==> src/rtl/ps2_pkg.sv <==
// Shared PS/2 definitions: FSM states, frame length and command bytes.
package ps2_pkg;

    typedef enum logic [2:0] {
        IDLE,
        INHIBIT,
        SHIFT,
        ACK,
        WAIT_IDLE,
        DONE,
        ERR
    } ps2_state_e;

    localparam int FRAME_LEN = 11;

    localparam logic [7:0] CMD_SET_LEDS = 8'hED;
    localparam logic [7:0] CMD_ENABLE   = 8'hF4;
    localparam logic [7:0] CMD_RESET    = 8'hFF;
    localparam logic [7:0] ACK_BYTE     = 8'hFA;

    function automatic logic odd_parity(input logic [7:0] d);
        return ~^d;
    endfunction

endpackage

==> src/rtl/ps2_line_sync.sv <==
// Two-flop synchronizer for PS2_CLK/PS2_DAT with a registered
// falling-edge pulse on the clock line.
module ps2_line_sync (
    input  logic clock,
    input  logic resetn,
    input  logic clk_i,
    input  logic dat_i,
    output logic clk_o,
    output logic dat_o,
    output logic fe_o
);

    logic clk_meta_q;
    logic clk_sync_q;
    logic clk_prev_q;
    logic dat_meta_q;
    logic dat_sync_q;
    logic fe_q;

    // Idle bus is high, so the flops reset to 1 to avoid a false edge.
    always_ff @(posedge clock) begin
        if (!resetn) begin
            clk_meta_q <= 1'b1;
            clk_sync_q <= 1'b1;
            clk_prev_q <= 1'b1;
            dat_meta_q <= 1'b1;
            dat_sync_q <= 1'b1;
            fe_q       <= 1'b0;
        end else begin
            clk_meta_q <= clk_i;
            clk_sync_q <= clk_meta_q;
            clk_prev_q <= clk_sync_q;
            dat_meta_q <= dat_i;
            dat_sync_q <= dat_meta_q;
            fe_q       <= clk_prev_q & ~clk_sync_q;
        end
    end

    assign clk_o = clk_sync_q;
    assign dat_o = dat_sync_q;
    assign fe_o  = fe_q;

endmodule

==> src/rtl/ps2_host_tx.sv <==
// PS/2 host-to-device command transmitter (request-to-send, shift, ACK).
// Define PS2_TX_TIMEOUT_EN to add the stalled-device timeout.
module ps2_host_tx
    import ps2_pkg::*;
#(
    parameter int CLK_FREQ_HZ = 50_000_000,
    parameter int INHIBIT_US  = 120,
    parameter int TIMEOUT_US  = 15000
) (
    input  logic       clock,
    input  logic       resetn,
    input  logic [7:0] cmd_data,
    input  logic       cmd_valid,
    output logic       cmd_ready,
    input  logic       ps2_clk_in,
    input  logic       ps2_dat_in,
    output logic       ps2_clk_oe,
    output logic       ps2_dat_oe,
    output logic       done,
    output logic       error
);

    localparam longint INH_L = longint'(INHIBIT_US) * longint'(CLK_FREQ_HZ) / 64'sd1_000_000;
    localparam longint TO_L  = longint'(TIMEOUT_US) * longint'(CLK_FREQ_HZ) / 64'sd1_000_000;
    localparam int INH_CYC = int'(INH_L);
    localparam int TO_CYC  = int'(TO_L);
    localparam int CNT_MAX = (INH_CYC > TO_CYC) ? INH_CYC : TO_CYC;
    localparam int CNT_W   = $clog2(CNT_MAX + 1);

    localparam logic [CNT_W-1:0] INH_LAST = CNT_W'(INH_CYC - 1);
    localparam logic [3:0]       STOP_IDX = 4'(FRAME_LEN - 2);
`ifdef PS2_TX_TIMEOUT_EN
    localparam logic [CNT_W-1:0] TO_LAST  = CNT_W'(TO_CYC - 1);
`endif

    ps2_state_e       state_q, state_d;
    logic [CNT_W-1:0] cnt_q, cnt_d;
    logic [3:0]       bit_q, bit_d;
    logic [7:0]       byte_q, byte_d;
    logic             dat_oe_q, dat_oe_d;
    logic             clk_s, dat_s, fe;
    logic             tx_bit;

    ps2_line_sync u_sync (
        .clock  (clock),
        .resetn (resetn),
        .clk_i  (ps2_clk_in),
        .dat_i  (ps2_dat_in),
        .clk_o  (clk_s),
        .dat_o  (dat_s),
        .fe_o   (fe)
    );

    always_comb begin
        tx_bit = 1'b1;
        if (bit_q < 4'd8) begin
            tx_bit = byte_q[bit_q[2:0]];
        end else if (bit_q == 4'd8) begin
            tx_bit = odd_parity(byte_q);
        end
    end

    always_comb begin
        state_d  = state_q;
        cnt_d    = cnt_q;
        bit_d    = bit_q;
        byte_d   = byte_q;
        dat_oe_d = dat_oe_q;
        unique case (state_q)
            IDLE: begin
                dat_oe_d = 1'b0;
                if (cmd_valid) begin
                    byte_d  = cmd_data;
                    cnt_d   = '0;
                    state_d = INHIBIT;
                end
            end
            INHIBIT: begin
                if (cnt_q == INH_LAST) begin
                    dat_oe_d = 1'b1;
                    bit_d    = '0;
                    cnt_d    = '0;
                    state_d  = SHIFT;
                end else begin
                    cnt_d = cnt_q + CNT_W'(1);
                end
            end
            SHIFT: begin
                if (fe) begin
                    dat_oe_d = ~tx_bit;
                    bit_d    = bit_q + 4'd1;
                    if (bit_q == STOP_IDX) begin
                        state_d = ACK;
                    end
                end
            end
            ACK: begin
                if (fe) begin
                    state_d = dat_s ? ERR : WAIT_IDLE;
                end
            end
            WAIT_IDLE: begin
                if (clk_s && dat_s) begin
                    state_d = DONE;
                end
            end
            DONE: state_d = IDLE;
            ERR: begin
                dat_oe_d = 1'b0;
                state_d  = IDLE;
            end
            default: state_d = IDLE;
        endcase
`ifdef PS2_TX_TIMEOUT_EN
        // The inhibit counter is reused as the device-response timeout.
        if (state_q inside {SHIFT, ACK, WAIT_IDLE}) begin
            if (cnt_q == TO_LAST) begin
                dat_oe_d = 1'b0;
                state_d  = ERR;
            end else begin
                cnt_d = cnt_q + CNT_W'(1);
            end
        end
`endif
    end

    always_ff @(posedge clock) begin
        if (!resetn) begin
            state_q  <= IDLE;
            cnt_q    <= '0;
            bit_q    <= '0;
            byte_q   <= '0;
            dat_oe_q <= 1'b0;
        end else begin
            state_q  <= state_d;
            cnt_q    <= cnt_d;
            bit_q    <= bit_d;
            byte_q   <= byte_d;
            dat_oe_q <= dat_oe_d;
        end
    end

    assign cmd_ready  = (state_q == IDLE);
    assign ps2_clk_oe = (state_q == INHIBIT);
    assign ps2_dat_oe = dat_oe_q;
    assign done       = (state_q == DONE);
    assign error      = (state_q == ERR);

endmodule
==> config.mk <==
export PLATFORM = ihp-sg13g2
export DESIGN_NAME = ps2_host_tx
export DESIGN_NICKNAME = d
export VERILOG_FILES = /design/src/rtl/ps2_pkg.sv /design/src/rtl/ps2_line_sync.sv /design/src/rtl/ps2_host_tx.sv
export SDC_FILE = /design/constraint.sdc
export NUM_CORES = 1
export LEC_CHECK = 0
export BUFFER_PORTS_ARGS = -buffer_cell sg13g2_buf_2
export CAP_MARGIN = 30
export CORE_ASPECT_RATIO = 1.75
export CORE_MARGIN = 18
export CORE_UTILIZATION = 60
export CTS_CLUSTER_SIZE = 8
export DETAILED_ROUTE_END_ITERATION = 12
export GPL_ROUTABILITY_DRIVEN = 1
export GPL_TIMING_DRIVEN = 0
export PLACE_DENSITY = 0.82
export SLEW_MARGIN = 0
export SYNTH_ARGS = -nofsm -noshare
export SYNTH_HDL_FRONTEND = slang
export SYNTH_SLANG_ARGS = --single-unit
==> constraint.sdc <==
create_clock -name clock -period 1.53 [get_ports clock]
set_input_delay 0.306 -clock clock [delete_from_list [all_inputs] [get_ports clock]]
set_output_delay 0.306 -clock clock [all_outputs]
set_load 0.005 [all_outputs]
==> results of run 1 <==
-- layer usage --
| layer | up-vias | GRT usage [%] |
|---|---|---|
| Metal3 | 120 | 9.93 |
| Metal4 | 3 | 0.635 |
| Metal5 | - | 0 |
| Metal1 | 1150 | - |
| Metal2 | 959 | 23.0 |
-- registers in the layout (all words and copies together) (netlist names) --
| signal | cells |
|---|---|
| ps2_dat_oe | 1 |
| u_sync.dat_meta_q | 1 |
| u_sync.clk_o | 1 |
| u_sync.fe_o | 1 |
| bit_q | 4 |
| cnt_q | 20 |
| byte_q | 8 |
| state_q | 3 |
| u_sync.clk_prev_q | 1 |
| u_sync.dat_o | 1 |
| u_sync.clk_meta_q | 1 |
-- through the flow --
step	std cells	setup WS (ns)
2_1_floorplan	320	0.298
3_3_place_gp	336	0.170
3_5_place_dp	350	0.0207
4_1_cts	365	0.0114
5_1_grt	371	0.00161
6_report	371	0.0894
-- worst paths after layout --
| kind | start | to | slack [ns] | depth (start not counted) |
|---|---|---|---|---|
| worst max-delay path | cnt_q[15] | cnt_q[9] | 0.09 | 5 |
| worst min-delay path | ps2_clk_in | u_sync.clk_meta_q | 0.23 | 2 |
| worst max register to register | cnt_q[15] | cnt_q[9] | 0.09 | 5 |
| worst min register to register | u_sync.clk_prev_q | u_sync.fe_o | 0.26 | 2 |
-- repair_timing --
item | in CTS | in global routing
gates resized for setup | 0 | 10
endpoints found under the setup margin | 0 | 17
setup buffers | 0 | 6
hold buffers | 0 | 0
-- cells in the mapped netlist (all sizes together) --
cell     n  area (um2)
tiehi    1        7.26
nand3   18         163
a21o     5        63.5
and3     4        50.8
inv     14        81.6
xnor2    7         102
nor2    24         178
buf     14         123
or2      4        36.3
nand2b  13         118
nand2   29         214
mux4     2        76.2
xor2     6        87.1
nor4     3        43.5
o21ai   11        99.8
a22oi    3        32.5
and2     7        63.5
mux2     4        72.6
a221oi   6        87.1
a21oi   29         263
nor3    10        98.0
and4     7         103
or4      1        14.5
nand3b   2        25.4
nor2b    3        27.2
nand4   10         109
dfrbpq  42        2060
-- cell type report --
class | count | area (um2)
flip-flops and latches | 42 | 2060
repair buffers | 36 | 301
clock inverters | 6 | 32.7
clock buffers | 9 | 131
plain buffers | 14 | 123
multi-input cells | 208 | 2130
tie cells | 42 | 305
fillers | 335 | 1880
inverters | 14 | 81.6
-- kinds of logic (layout without fill, tap and decap cells) --
| kind of cell | after synthesis | in the layout | synth area share, % |
|---|---|---|---|
| simple gates | 135 | 135 | 28.3 |
| compound gates | 54 | 54 | 12.4 |
| flops | 42 | 42 | 46.8 |
| buf+inv | 28 | 79 | 4.66 |
| xor+xnor | 13 | 13 | 4.29 |
| mux | 6 | 6 | 3.38 |
| other cells | 1 | 42 | 0.165 |
-- power breakdown --
group | total, mW | internal, mW | switching (mW)
sequential | 1.60 | 1.56 | 0.0326
clock | 0.487 | 0.228 | 0.259
combinational | 0.593 | 0.236 | 0.357
==> flow_summary.ini, run 1 <==
[placed_design]
dp_hpwl_um = 6130
dpl-instance-area_um2 = 4940
gp_congestion = 0.447
place.port_buffers = 16

[grt]
antenna_found_initial = 0
grt_pass1_wl_um = 13000
grt_pass1_vias = 2140
grt_use_total_pct = 8.03
overflow = 0
grt_max_degree = 9

[detailed_routing]
via_count = 2232
drcViolationCount = 0
antenna_left = 0
drt-total-wl_um = 7990
top_layer = Metal5
routed_via_density = 6.02
wl_per_cell_um = 21.5
drt-metal2-wl_um = 4510
metal4_length_um = 768
wl_metal3_um = 2690
drtIter0Drc = 225
drt-pass1-iter-count = 4

[power]
total_power_mw = 2.68
power.density_nw_per_um2 = 518
leakagePower_nw = 139
irDropWorstVdd_mv = 6.81

[timing]
whs_ns = 0.233
slew_headroom_pct = 87.0
finalHoldViolCount = 0
period_share_pct = 94.2
finalSetupTns_ns = 0
drv_slew = 0
rsz0062_at_grt = no
period_needed_ns = 1.44
setup_violations = 0
fin_worst_skew_ns = 0.00635
max_freq_mhz = 694
tightestPinTransition_ns = 0.327
fanout_violations = 0

[synthesis]
synth-warning-count = 1
synth_area_um2 = 4400
synth_seq_area_share_pct = 46.8
synthCells = 279
synth_seq_cells = 42
avgSynthCellArea_um2 = 15.8
ys_types = 35

[worst_setup_path]
cp-start-kind = register
crit_required_ns = 1.64
end_kind = register
crit_arrival_ns = 1.55
worst-setup-path-type = register to register
critPathTopFamily = simple AND/OR/NAND/NOR gates
critPathMaxFanout = 7
cp_cell_sequence = nor4_1, and4_1, a21oi_1, o21ai_1, nor2_1
cp_slowest_cell = nor4_1
worst-path-buf-inv = 0
slowest_delay_ns = 0.32

[layout]
antenna_cells = 0
final_cell_mix = 42 x tiehi, 38 x dfrbpq_1, 29 x a21oi_1
final_common_cell = tiehi
num-nets-final = 380
drive_gt1_share_pct = 12.1
fin_area_um2 = 5170
finish.utilization_pct = 73.3
area_growth_syn_to_layout_pct = 17.5

[clocking]
clkTransAtPathRegs_ns = 0.05
ctsHtreeMaxLevel = 3
clk_path_buf_depth = 2
cts_tree = done
clkSinkCount = 42
cts_inserted_buffers = 9
clock_latency_ns = 0.23
root_buffer = buf_4

[die]
die_x_um = 101
io_pins = 18
rows = 29
die-area_um2 = 15000
die_y_um = 149
core_area_um2 = 7050
initial_core_util_pct = 62.4
taps = 0

[job]
drv_cap = 0

[status]
status = completed

[worst_hold_path]
hp-class = input pin to register
Power figures use the tool's default switching activity.
==> run 2: changes to the inputs <==
--- a/config.mk
+++ b/config.mk
@@ -15,6 +15,7 @@
 export GPL_ROUTABILITY_DRIVEN = 1
 export GPL_TIMING_DRIVEN = 0
 export PLACE_DENSITY = 0.82
+export RECOVER_POWER = 25
 export SLEW_MARGIN = 0
 export SYNTH_ARGS = -nofsm -noshare
 export SYNTH_HDL_FRONTEND = slang
==> run 2 against run 1 <==
  * Combinational power about the same
  * Power about the same
  * Utilization fell by 0.051 points
  * Sequential power about the same
  * Worst hold slack better by 0.0012 ns
  * Die area unchanged
  * Global-route usage did not move
  * Largest power group unchanged
==> flow_summary.ini, run 2 (synthesis gave the netlist of run 1 again) <==
[status]
status = completed

[die]
die_x_um = 101
die-area_um2 = 15000
initial_core_util_pct = 62.4
die_y_um = 149
core_area_um2 = 7050
taps = 0
rows = 29
io_pins = 18

[placed_design]
placed_cells = 350
place.port_buffers = 16
gp_congestion = 0.447
dp_hpwl_um = 6130
dpl-instance-area_um2 = 4940

[job]
drv_cap = 0

[clocking]
ctsHtreeMaxLevel = 3
cts-hold-fix-buffers = 0
clkTransAtPathRegs_ns = 0.05
clkSinkCount = 42
cts_inserted_buffers = 9
root_buffer = buf_4
clock_latency_ns = 0.23
cts_tree = done
clk_path_buf_depth = 2

[timing]
max_freq_mhz = 694
finalHoldViolCount = 0
tightestPinTransition_ns = 0.324
finalSetupTns_ns = 0
period_needed_ns = 1.44
drv_slew = 0
fin_worst_skew_ns = 0.00599
setup_violations = 0
period_share_pct = 94.1
slew_headroom_pct = 87.1
fanout_violations = 0
rsz0062_at_grt = no

[layout]
drive_gt1_share_pct = 11.6
multi_input_area_um2 = 2130
largest-register = cnt_q
reg_top3 = cnt_q x20, byte_q x8, bit_q x4
area_growth_syn_to_layout_pct = 17.4
fillerInstances = 337
final_common_cell = tiehi
fin_area_um2 = 5160
antenna_cells = 0
final_cell_mix = 42 x tiehi, 38 x dfrbpq_1, 29 x a21oi_1
largest_register_ffs = 20
num-nets-final = 380
fin_cells = 371
ff_latch_area_um2 = 2060

[grt]
grt_use_total_pct = 8.03
overflow = 0
grt_pass1_vias = 2140
grt_pass1_wl_um = 13000
grt_max_degree = 9
antenna_found_initial = 0

[power]
power.density_nw_per_um2 = 518
irDropWorstVdd_mv = 6.81
leakagePower_nw = 139
total_power_mw = 2.68

[worst_setup_path]
reg2reg_to = cnt_q[9]
crit_required_ns = 1.64
r2r_start = cnt_q[15]
cp-start-kind = register
worst-setup-path-type = register to register
critPathMaxFanout = 7
cp_slowest_cell = nor4_1
end_kind = register
slowest_delay_ns = 0.32
cp_cell_sequence = nor4_1, and4_1, a21oi_1, o21ai_1, nor2_1
crit_arrival_ns = 1.55
ff2ff_path_depth = 5
r2r_slack_ns = 0.09

[worst_hold_path]
min-delay-start = ps2_clk_in
hold_end = u_sync.clk_meta_q
worstHoldPathCells = 2
hp-class = input pin to register

[detailed_routing]
wl_per_cell_um = 21.6
drcViolationCount = 0
routed_via_density = 5.99
drt-pass1-iter-count = 4
via_count = 2224
drtIter0Drc = 225
antenna_left = 0
drt-total-wl_um = 8010
run 2: how the worst max path moves through the flow:
stage | from | endpoint | slack [ns] | cells after the start
global placement | cnt_q[15] | cnt_q[8] | 0.17 | 5
detailed placement | state_q[1] | cnt_q[19] | 0.02 | 9
CTS | state_q[2] | ps2_clk_oe | 0.01 | 7
floorplan | cnt_q[1] | cnt_q[19] | 0.30 | 6
finish | cnt_q[15] | cnt_q[9] | 0.09 | 5
global route | cnt_q[15] | cnt_q[9] | 0.002 | 5
run 2: area by class of cell:
class | count | area share, %
buffer | 14 | 2.39
clock buffer | 9 | 2.53
clock inverter | 6 | 0.632
inverter | 14 | 1.58
multi-input combinational | 208 | 41.2
sequential | 42 | 40.0
tie | 42 | 5.90
timing repair buffer | 36 | 5.76
run 2: critical path: cells and delay by family (launching register included):
kind	cells	cell delay, ns
simple gates	3	0.67
compound gates	2	0.42
flops	1	0.23
run 2: routing by layer:
metal   routed length [um]  vias up  share of wire (%)  GRT usage [%]
Metal1                   -     1150                  -              -
Metal2                4640      975                 58           23.0
Metal3                2730       99                 34           9.93
Metal4                 640        0                8.0          0.635
Metal5                   0        -                  0              0
run 2: power by group:
part / internal (mW) / switching [mW] / total [mW]
Combinational: 0.234 / 0.358 / 0.592
Sequential: 1.56 / 0.0325 / 1.60
Clock: 0.228 / 0.259 / 0.487
run 2: stage by stage:
step | utilization, % | hold WS (ns) | worst slack (ns)
2_1_floorplan | - | 0.240 | 0.298
3_3_place_gp | 68.7 | 0.247 | 0.170
3_5_place_dp | 70.1 | 0.249 | 0.0207
4_1_cts | 72.4 | 0.220 | 0.0114
5_1_grt | 73.2 | 0.209 | 0.00161
6_report | 73.2 | 0.234 | 0.0899
run 2: repair_timing:
action / CTS / global route
setup buffers: 0 / 6
endpoints found under the setup margin: 0 / 17
endpoints found under the hold margin: 0 / 0
resized for setup: 0 / 10
